<file path="src/rtl/wash_pkg.sv">
// Shared definitions for the wash supervisor: mode codes, fault codes,
// tracker states, default phase lengths and the actuator bundle.
package wash_pkg;

  localparam logic [2:0] MODE_STBY  = 3'd0;
  localparam logic [2:0] MODE_FILL  = 3'd1;
  localparam logic [2:0] MODE_RINSE = 3'd2;
  localparam logic [2:0] MODE_WASH  = 3'd3;
  localparam logic [2:0] MODE_SPIN  = 3'd4;

  localparam logic [1:0] ERR_NONE  = 2'b00;
  localparam logic [1:0] ERR_CODE  = 2'b01;
  localparam logic [1:0] ERR_TRANS = 2'b10;
  localparam logic [1:0] ERR_DUR   = 2'b11;

  localparam int DEF_FILL_LEN  = 4;
  localparam int DEF_RINSE_LEN = 6;
  localparam int DEF_WASH_LEN  = 11;
  localparam int DEF_SPIN_LEN  = 9;

  typedef enum logic [1:0] {
    ST_IDLE,
    ST_RUN,
    ST_FAULT
  } trk_state_e;

  typedef struct packed {
    logic valve;
    logic drain;
    logic slow;
    logic fast;
  } act_t;

endpackage

</file>
<file path="src/rtl/wash_act_decode.sv">
// Combinational phase-code to actuator decode; illegal codes and standby
// leave every actuator off.
module wash_act_decode
  import wash_pkg::*;
(
  input  logic [2:0] mode_i,
  output act_t       act_o
);

  always_comb begin
    act_o = '0;
    case (mode_i)
      MODE_FILL:  act_o.valve = 1'b1;
      MODE_RINSE: begin
        act_o.valve = 1'b1;
        act_o.slow  = 1'b1;
      end
      MODE_WASH:  act_o.slow  = 1'b1;
      MODE_SPIN:  begin
        act_o.drain = 1'b1;
        act_o.fast  = 1'b1;
      end
      default:    act_o = '0;
    endcase
  end

endmodule

</file>
<file path="src/rtl/wash_supervisor.sv">
// Wash-cycle supervisor: registered actuator drive plus a sequence tracker
// that faults on illegal codes/transitions. Define WASH_SUP_DURATION_CHK_EN
// to also enforce exact phase durations.
module wash_supervisor
  import wash_pkg::*;
#(
  parameter int FILL_LEN  = DEF_FILL_LEN,
  parameter int RINSE_LEN = DEF_RINSE_LEN,
  parameter int WASH_LEN  = DEF_WASH_LEN,
  parameter int SPIN_LEN  = DEF_SPIN_LEN
) (
  input  logic       clk,
  input  logic       rst,
  input  logic [2:0] mode,
  output logic       valve_on,
  output logic       drain_on,
  output logic       motor_slow,
  output logic       motor_fast,
  output logic       busy,
  output logic       done,
  output logic       abort,
  output logic       err,
  output logic [1:0] err_code,
  output logic [7:0] cycles
);

  logic [2:0] mode_q;
  logic [3:0] cnt_q;
  trk_state_e state_q;

  act_t       act_d;
  logic       same_d, step_d, fault_d, done_d, abort_d;
  logic [1:0] code_d;

  wash_act_decode u_dec (
    .mode_i (mode),
    .act_o  (act_d)
  );

`ifdef WASH_SUP_DURATION_CHK_EN
  logic [4:0] held_d;
  logic [4:0] len_d;

  function automatic logic [4:0] phase_len(input logic [2:0] m);
    case (m)
      MODE_FILL:  return 5'(FILL_LEN);
      MODE_RINSE: return 5'(RINSE_LEN);
      MODE_WASH:  return 5'(WASH_LEN);
      MODE_SPIN:  return 5'(SPIN_LEN);
      default:    return 5'd0;
    endcase
  endfunction

  // cnt_q clears on entry, so cycles spent in the previous phase is cnt_q+1
  assign held_d = {1'b0, cnt_q} + 5'd1;
  assign len_d  = phase_len(mode_q);
`endif

  always_comb begin
    same_d  = (mode == mode_q);
    step_d  = (mode_q == MODE_STBY) ? (mode == MODE_FILL)
                                    : ((mode_q < MODE_SPIN) && (mode == mode_q + 3'd1));
    fault_d = 1'b0;
    code_d  = ERR_NONE;
    done_d  = 1'b0;
    abort_d = 1'b0;
    if (mode > MODE_SPIN) begin
      fault_d = 1'b1;
      code_d  = ERR_CODE;
    end else if (same_d) begin
`ifdef WASH_SUP_DURATION_CHK_EN
      if (len_d != 5'd0 && held_d == len_d) begin
        fault_d = 1'b1;
        code_d  = ERR_DUR;
      end
`endif
    end else if (mode == MODE_STBY) begin
      if (mode_q == MODE_SPIN) begin
        done_d = 1'b1;
`ifdef WASH_SUP_DURATION_CHK_EN
        if (held_d != len_d) begin
          done_d  = 1'b0;
          abort_d = 1'b1;
        end
`endif
      end else begin
        abort_d = 1'b1;
      end
    end else if (step_d) begin
`ifdef WASH_SUP_DURATION_CHK_EN
      if (len_d != 5'd0 && held_d != len_d) begin
        fault_d = 1'b1;
        code_d  = ERR_DUR;
      end
`endif
    end else begin
      fault_d = 1'b1;
      code_d  = ERR_TRANS;
    end
  end

  always_ff @(posedge clk) begin
    if (rst) begin
      mode_q     <= MODE_STBY;
      cnt_q      <= 4'd0;
      state_q    <= ST_IDLE;
      valve_on   <= 1'b0;
      drain_on   <= 1'b0;
      motor_slow <= 1'b0;
      motor_fast <= 1'b0;
      busy       <= 1'b0;
      done       <= 1'b0;
      abort      <= 1'b0;
      err        <= 1'b0;
      err_code   <= ERR_NONE;
      cycles     <= 8'd0;
    end else begin
      mode_q <= mode;
      cnt_q  <= !same_d ? 4'd0 : (cnt_q == 4'hF) ? 4'hF : cnt_q + 4'd1;
      if (state_q == ST_FAULT || fault_d) begin
        // Fault is terminal until reset; the first recorded code is kept
        if (state_q != ST_FAULT) begin
          err      <= 1'b1;
          err_code <= code_d;
        end
        state_q    <= ST_FAULT;
        valve_on   <= 1'b0;
        drain_on   <= 1'b0;
        motor_slow <= 1'b0;
        motor_fast <= 1'b0;
        busy       <= 1'b0;
        done       <= 1'b0;
        abort      <= 1'b0;
      end else begin
        state_q    <= (mode == MODE_STBY) ? ST_IDLE : ST_RUN;
        valve_on   <= act_d.valve;
        drain_on   <= act_d.drain;
        motor_slow <= act_d.slow;
        motor_fast <= act_d.fast;
        busy       <= (mode != MODE_STBY);
        done       <= done_d;
        abort      <= abort_d;
        if (done_d && cycles != 8'hFF)
          cycles <= cycles + 8'd1;
      end
    end
  end

endmodule

</file>
<file path="config.mk">
export PLATFORM = ihp-sg13g2
export DESIGN_NAME = wash_supervisor
export DESIGN_NICKNAME = d
export VERILOG_FILES = /design/src/rtl/wash_pkg.sv /design/src/rtl/wash_act_decode.sv /design/src/rtl/wash_supervisor.sv
export SDC_FILE = /design/constraint.sdc
export NUM_CORES = 1
export LEC_CHECK = 0
export BUFFER_PORTS_ARGS = -buffer_cell sg13g2_buf_1
export CORE_AREA = 18 18 81 84
export CTS_CLUSTER_SIZE = 8
export DETAILED_ROUTE_END_ITERATION = 10
export DIE_AREA = 0 0 99 102
export GPL_TIMING_DRIVEN = 1
export MAX_ROUTING_LAYER = Metal4
export PLACE_DENSITY = 0.79
export SLEW_MARGIN = 20
export SYNTH_ARGS = -nofsm -noshare
export SYNTH_HDL_FRONTEND = slang
export SYNTH_SLANG_ARGS = --single-unit
export TNS_END_PERCENT = 5
</file>
<file path="constraint.sdc">
create_clock -name clk -period 3.52 [get_ports clk]
set_clock_uncertainty 0.15 [all_clocks]
set_input_delay 0.704 -clock clk [delete_from_list [all_inputs] [get_ports clk]]
set_output_delay 0.704 -clock clk [all_outputs]
set_load 0.1 [all_outputs]
</file>
---- Word-level counts from Yosys, hierarchy flattened ----
Cells that the tools add are included.
storage, ports and cells
  register bits ........................... 22
  latch bits .............................. 0
  memory bits (writable) .................. 0
  ROM bits ................................ 0
  input port bits ......................... 5
  output and inout bits ................... 18
  word-level logic and storage cells ...... 59
  memories ................................ 0
cells by class
  add/sub/neg operators ................... 2
  $mul .................................... 0
  div/mod/pow operators ................... 0
  order comparisons ....................... 2
  equal/unequal tests ..................... 10
  shift-type cells ........................ 0
  mux-type cells .......................... 19
  bitwise gates (word level) .............. 2
  reduce and logical (&&, ||, !) cells .... 12
operator list
  kind                   number
  $mux W1                14
  $mux W2                5
  $add A8 B1 Y8 const B  1
  $ne A8 B8 Y1 const B   1
  $eq A3 B2 Y1 const B   2
  $eq A3 B3 Y1           2
  $eq A3 B3 Y1 const B   2
  $logic_not A3 Y1       2
  $reduce_or A2 Y1       3
  $reduce_or A5 Y1       1
  $reduce_and A2 Y1      2
  $add A3 B1 Y3 const B  1
  $eq A3 B1 Y1 const B   1
  $gt A3 B3 Y1 const B   1
  $lt A3 B3 Y1 const B   1
  $reduce_bool A3 Y1     1
  $eq A2 B2 Y1 const B   1
  $logic_and A1 B1 Y1    2
  $ne A2 B2 Y1 const B   1
  $not A1 Y1             2
  $logic_or A1 B1 Y1     1

---- Logic depth before layout (Yosys ltp) ----
  depth in word-level cells ............... 11
  gate-level depth with buffers ........... 6
  depth with buffers taken out ............ 4

---- By module ----
Synthesis repeated with hierarchy kept, for this count alone.
second synthesis, totals
  cell total of the unflattened synthesis .. 134
  area, all modules ....................... 2,197.2 µm²
modules (own cells, without submodules)
  module           times used  cells an instance  area an instance (µm²)  sequential area each (µm²)
  wash_supervisor  1           128                2,144.5                 1,077.8
  wash_act_decode  1           6                  52.6                    0.0

---- Worst setup path before layout ----
Ideal clock, no wire load.
  path kind ............................... input port to flip-flop
  start point ............................. input port mode[1]
  end point ............................... register cycles[5]
  library setup time ...................... 0.122 ns
  arrival time ............................ 1.469 ns
  path slack .............................. 1.778 ns
  stages on the path ...................... 6
  cells stage by stage .................... buf_16 nor2_2 nand4_1 buf_4 nor4_1 mux2_1
on the way
  cells in the longest elaborated chain, start to end .. 10
RTL lines
  element                        RTL line                text
  start: declaration             wash_supervisor.sv:14   input logic [2:0] mode,
  $eq A3 B3 Y1                   wash_supervisor.sv:62   : ((mode_q < MODE_SPIN) && (mode == mode_q + 3'd1));
  $logic_and A1 B1 Y1            wash_supervisor.sv:62
  $mux W1                        wash_supervisor.sv:61   step_d = (mode_q == MODE_STBY) ? (mode == MODE_FILL)
  $mux W1                        wash_supervisor.sv:89   end else if (step_d) begin
  $mux W1                        wash_supervisor.sv:77   end else if (mode == MODE_STBY) begin
  $mux W1                        wash_supervisor.sv:70   end else if (same_d) begin
  $mux W1                        wash_supervisor.sv:67   if (mode > MODE_SPIN) begin
  $logic_or A1 B1 Y1             wash_supervisor.sv:120  if (state_q == ST_FAULT || fault_d) begin
  $not A1 Y1 (no line)           n/a
  $reduce_and A2 Y1 (no line) *  n/a
  end signal: assignment         wash_supervisor.sv:144  cycles <= cycles + 8'd1;
  end: declaration               wash_supervisor.sv:24   output logic [7:0] cycles
Every way passes the cells marked *; elsewhere a longest branch is shown, timed or not.
A chain may end at the register's enable or synchronous reset.

---- Final worst setup path ----
  start point ............................. input port mode[0]
  end point ............................... register cycles[5]
The elaborated chain is that of the path after synthesis.

==> metrics.txt <==
starting density of the core approximately 52%; most frequent cells in the layout buf_1 (28), dfrbpq_1 (21), tiehi (21), nor2_1 (12); average size of a mapped cell ~17 sq um; Max FO, Critical Path 8; # resized after CTS 0; CTS clock-pin slew for the worst setup and hold paths 0.07 ns; # setup viols final 0; WP data required approximately 3.5 ns; DR vias/cell roughly 5.5; register area 0.00103 sq mm; Port Buf Inserts 22; Tapcells 0; final instance area approximately 0.0024 sq mm; Pre-antenna DRT Iters 4; Cells after Synth 122; drt drc 0; DR WL Metal3 between 1000 and 1500 um; Power Total 0.467 mW; # diodes 0; clk buf depth 2; CTS tree done; fmax around 0.55 GHz; number of max-cap violations 0; Hold Path Origin err; DRT Metal2 WL between 1500 and 2000 um; power density cells 196 mW/mm^2; clk sink count 21; # hold bufs at CTS 0; final weighted congestion in routability-driven placement between 0.5 and 0.6; Pleak between 100 and 150 nW; Unique masters post-synth 28; core area roughly 0.0040 sq mm; share of cells above drive strength 1 5.85%; total global-route track usage around 7%; Setup CP Type primary input to register; Detail Route Antenna Nets 0; hold path depth 2; initial DRC count roughly 60; TNS Setup 0 ns; Multi-input gate area around 910 sq um; post-route clock period utilization ~52%; reg-to-reg startpoint mode_q[1]; Metal4 WL between 150 and 200 um; H-tree levels 2; final wirelength 3400 um; Syn. warnings 1; R2R setup slack 2.04 ns; Num CTS Buffers 5; fill count about 240; post-synthesis cell area slightly above 0.002 sq mm; R2R depth 5; R2R Path End cycles[5]; die width just under 100 um; first-pass GRT wire length roughly 5600 um; crit path DAT approximately 1.8 ns; IO Count 23; maximum vdd drop between 0.001 and 0.0015 V; Tightest Hold Check Type register to register; Die Span Y 102 um; Congestion Overflow GR 0; largest net degree at the start of global routing 9; postcts setup bufs 0; max-fanout violation count 0; Worst-Margin Slew approximately 0.42 ns; Yosys reg bits 21; Min Hold Slack approximately 0.17 ns; RSZ-0062 raised after global routing false; Max Slew Vio Count 0; Worst setup SP type primary input; layout net count roughly 180; drt wl/cell ~20 um; vias in the first global route approximately 950; Worst Setup End Kind register; run status complete, no violations; min Tclk post-route 1.83 ns; P&R area growth vs syn 15.1%; Hold EP err; antenna violations before repair 0; post-synthesis sequential area ratio between 40% and 50%; Slew headroom 83.2%; Via Count between 900 and 1k; Placed Area 0.00232 sq mm; row count 17; clk root buf buf_2; Die Footprint approximately 0.010 sq mm; worst skew pair latency ~0.2 ns; number of failing hold endpoints at the final stage 0; Final HPWL DP 2680 um; most common cell after layout, fill and taps aside buf_1
[registers in the layout, indices dropped and copies added, names as in the netlist]
signal      flops
cycles          8
abort           1
err             1
err_code        2
motor_slow      1
motor_fast      1
valve_on        1
done            1
busy            1
mode_q          3
state_q         1
[layer usage]
metal	up-vias	part of all wire [%]	GRT usage [%]
Metal5	-	0	-
Metal4	0	5.1	0.0470
Metal2	387	53	12.9
Metal1	515	-	-
Metal3	36	42	8.06
[cell usage after synthesis]
master | number | area, sq um
or3_1 | 1 | 12.7
tiehi | 1 | 7.26
or2_2 | 1 | 10.9
or2_1 | 1 | 9.07
dfrbpq_1 | 21 | 1030
nor2b_1 | 9 | 81.6
and2_1 | 4 | 36.3
buf_16 | 1 | 45.4
a21oi_1 | 5 | 45.4
nand2b_1 | 5 | 45.4
nor2_1 | 12 | 87.1
nand4_1 | 2 | 21.8
a221oi_1 | 4 | 58.1
or3_2 | 2 | 29.0
nand2_1 | 7 | 50.8
xor2_1 | 1 | 14.5
inv_1 | 6 | 32.7
nor2_2 | 1 | 10.9
buf_2 | 1 | 9.07
mux2_1 | 7 | 127
buf_4 | 1 | 14.5
a21o_1 | 4 | 50.8
nor3_1 | 4 | 36.3
o21ai_1 | 4 | 36.3
buf_1 | 4 | 29.0
nand3_1 | 3 | 27.2
nor4_1 | 9 | 98.0
nor3_2 | 1 | 16.3
[critical path: stages]
cell and delay [ns]:
buf_1 0.11, nor2_2 0.16, nand4_1 0.19, buf_1 0.18, nor4_1 0.22, mux2_1 0.21
[worst max-delay path by stage]
| stage | startpoint | end | slack [ns] | depth (start not counted) |
|---|---|---|---|---|
| 2_1_floorplan | mode[1] | cycles[5] | 1.78 | 6 |
| 3_3_place_gp | mode[0] | cycles[6] | 1.60 | 6 |
| 3_5_place_dp | mode[0] | cycles[5] | 1.48 | 6 |
| 4_1_cts | mode[0] | cycles[5] | 1.70 | 6 |
| 5_1_grt | mode[0] | cycles[5] | 1.61 | 6 |
| 6_report | mode[0] | cycles[5] | 1.69 | 6 |
[cell type report]
type | count | share of cell area (%)
clock buffers | 5 | 1.90
inverters | 6 | 1.37
tie cells | 21 | 6.39
flip-flops and latches | 21 | 43.2
clock inverters | 3 | 0.685
multi-input cells | 87 | 38.0
repair buffers | 28 | 8.52
[per-stage QoR]
stage / worst slack (ns) / instances / utilization [%]
2_1_floorplan: 1.78 / 142 / -
3_3_place_gp: 1.60 / 163 / 57.9
3_5_place_dp: 1.48 / 163 / 57.9
4_1_cts: 1.70 / 171 / 59.5
5_1_grt: 1.61 / 171 / 59.5
6_report: 1.69 / 171 / 59.5
[power by group]
part           switching [mW]  total (mW)  internal (mW)
clock network          0.0503      0.0813         0.0309
logic                  0.0400      0.0533         0.0133
registers             0.00280       0.333          0.330
total                  0.0931       0.467          0.374
[logic make-up after synthesis]
kind of cell,share of synthesized area [%]
xor+xnor,0.701
simple gates,27.7
flops,49.6
compound gates,9.19
other cells,0.350
buf+inv,6.30
mux,6.13
Power figures use the tool's default switching activity.
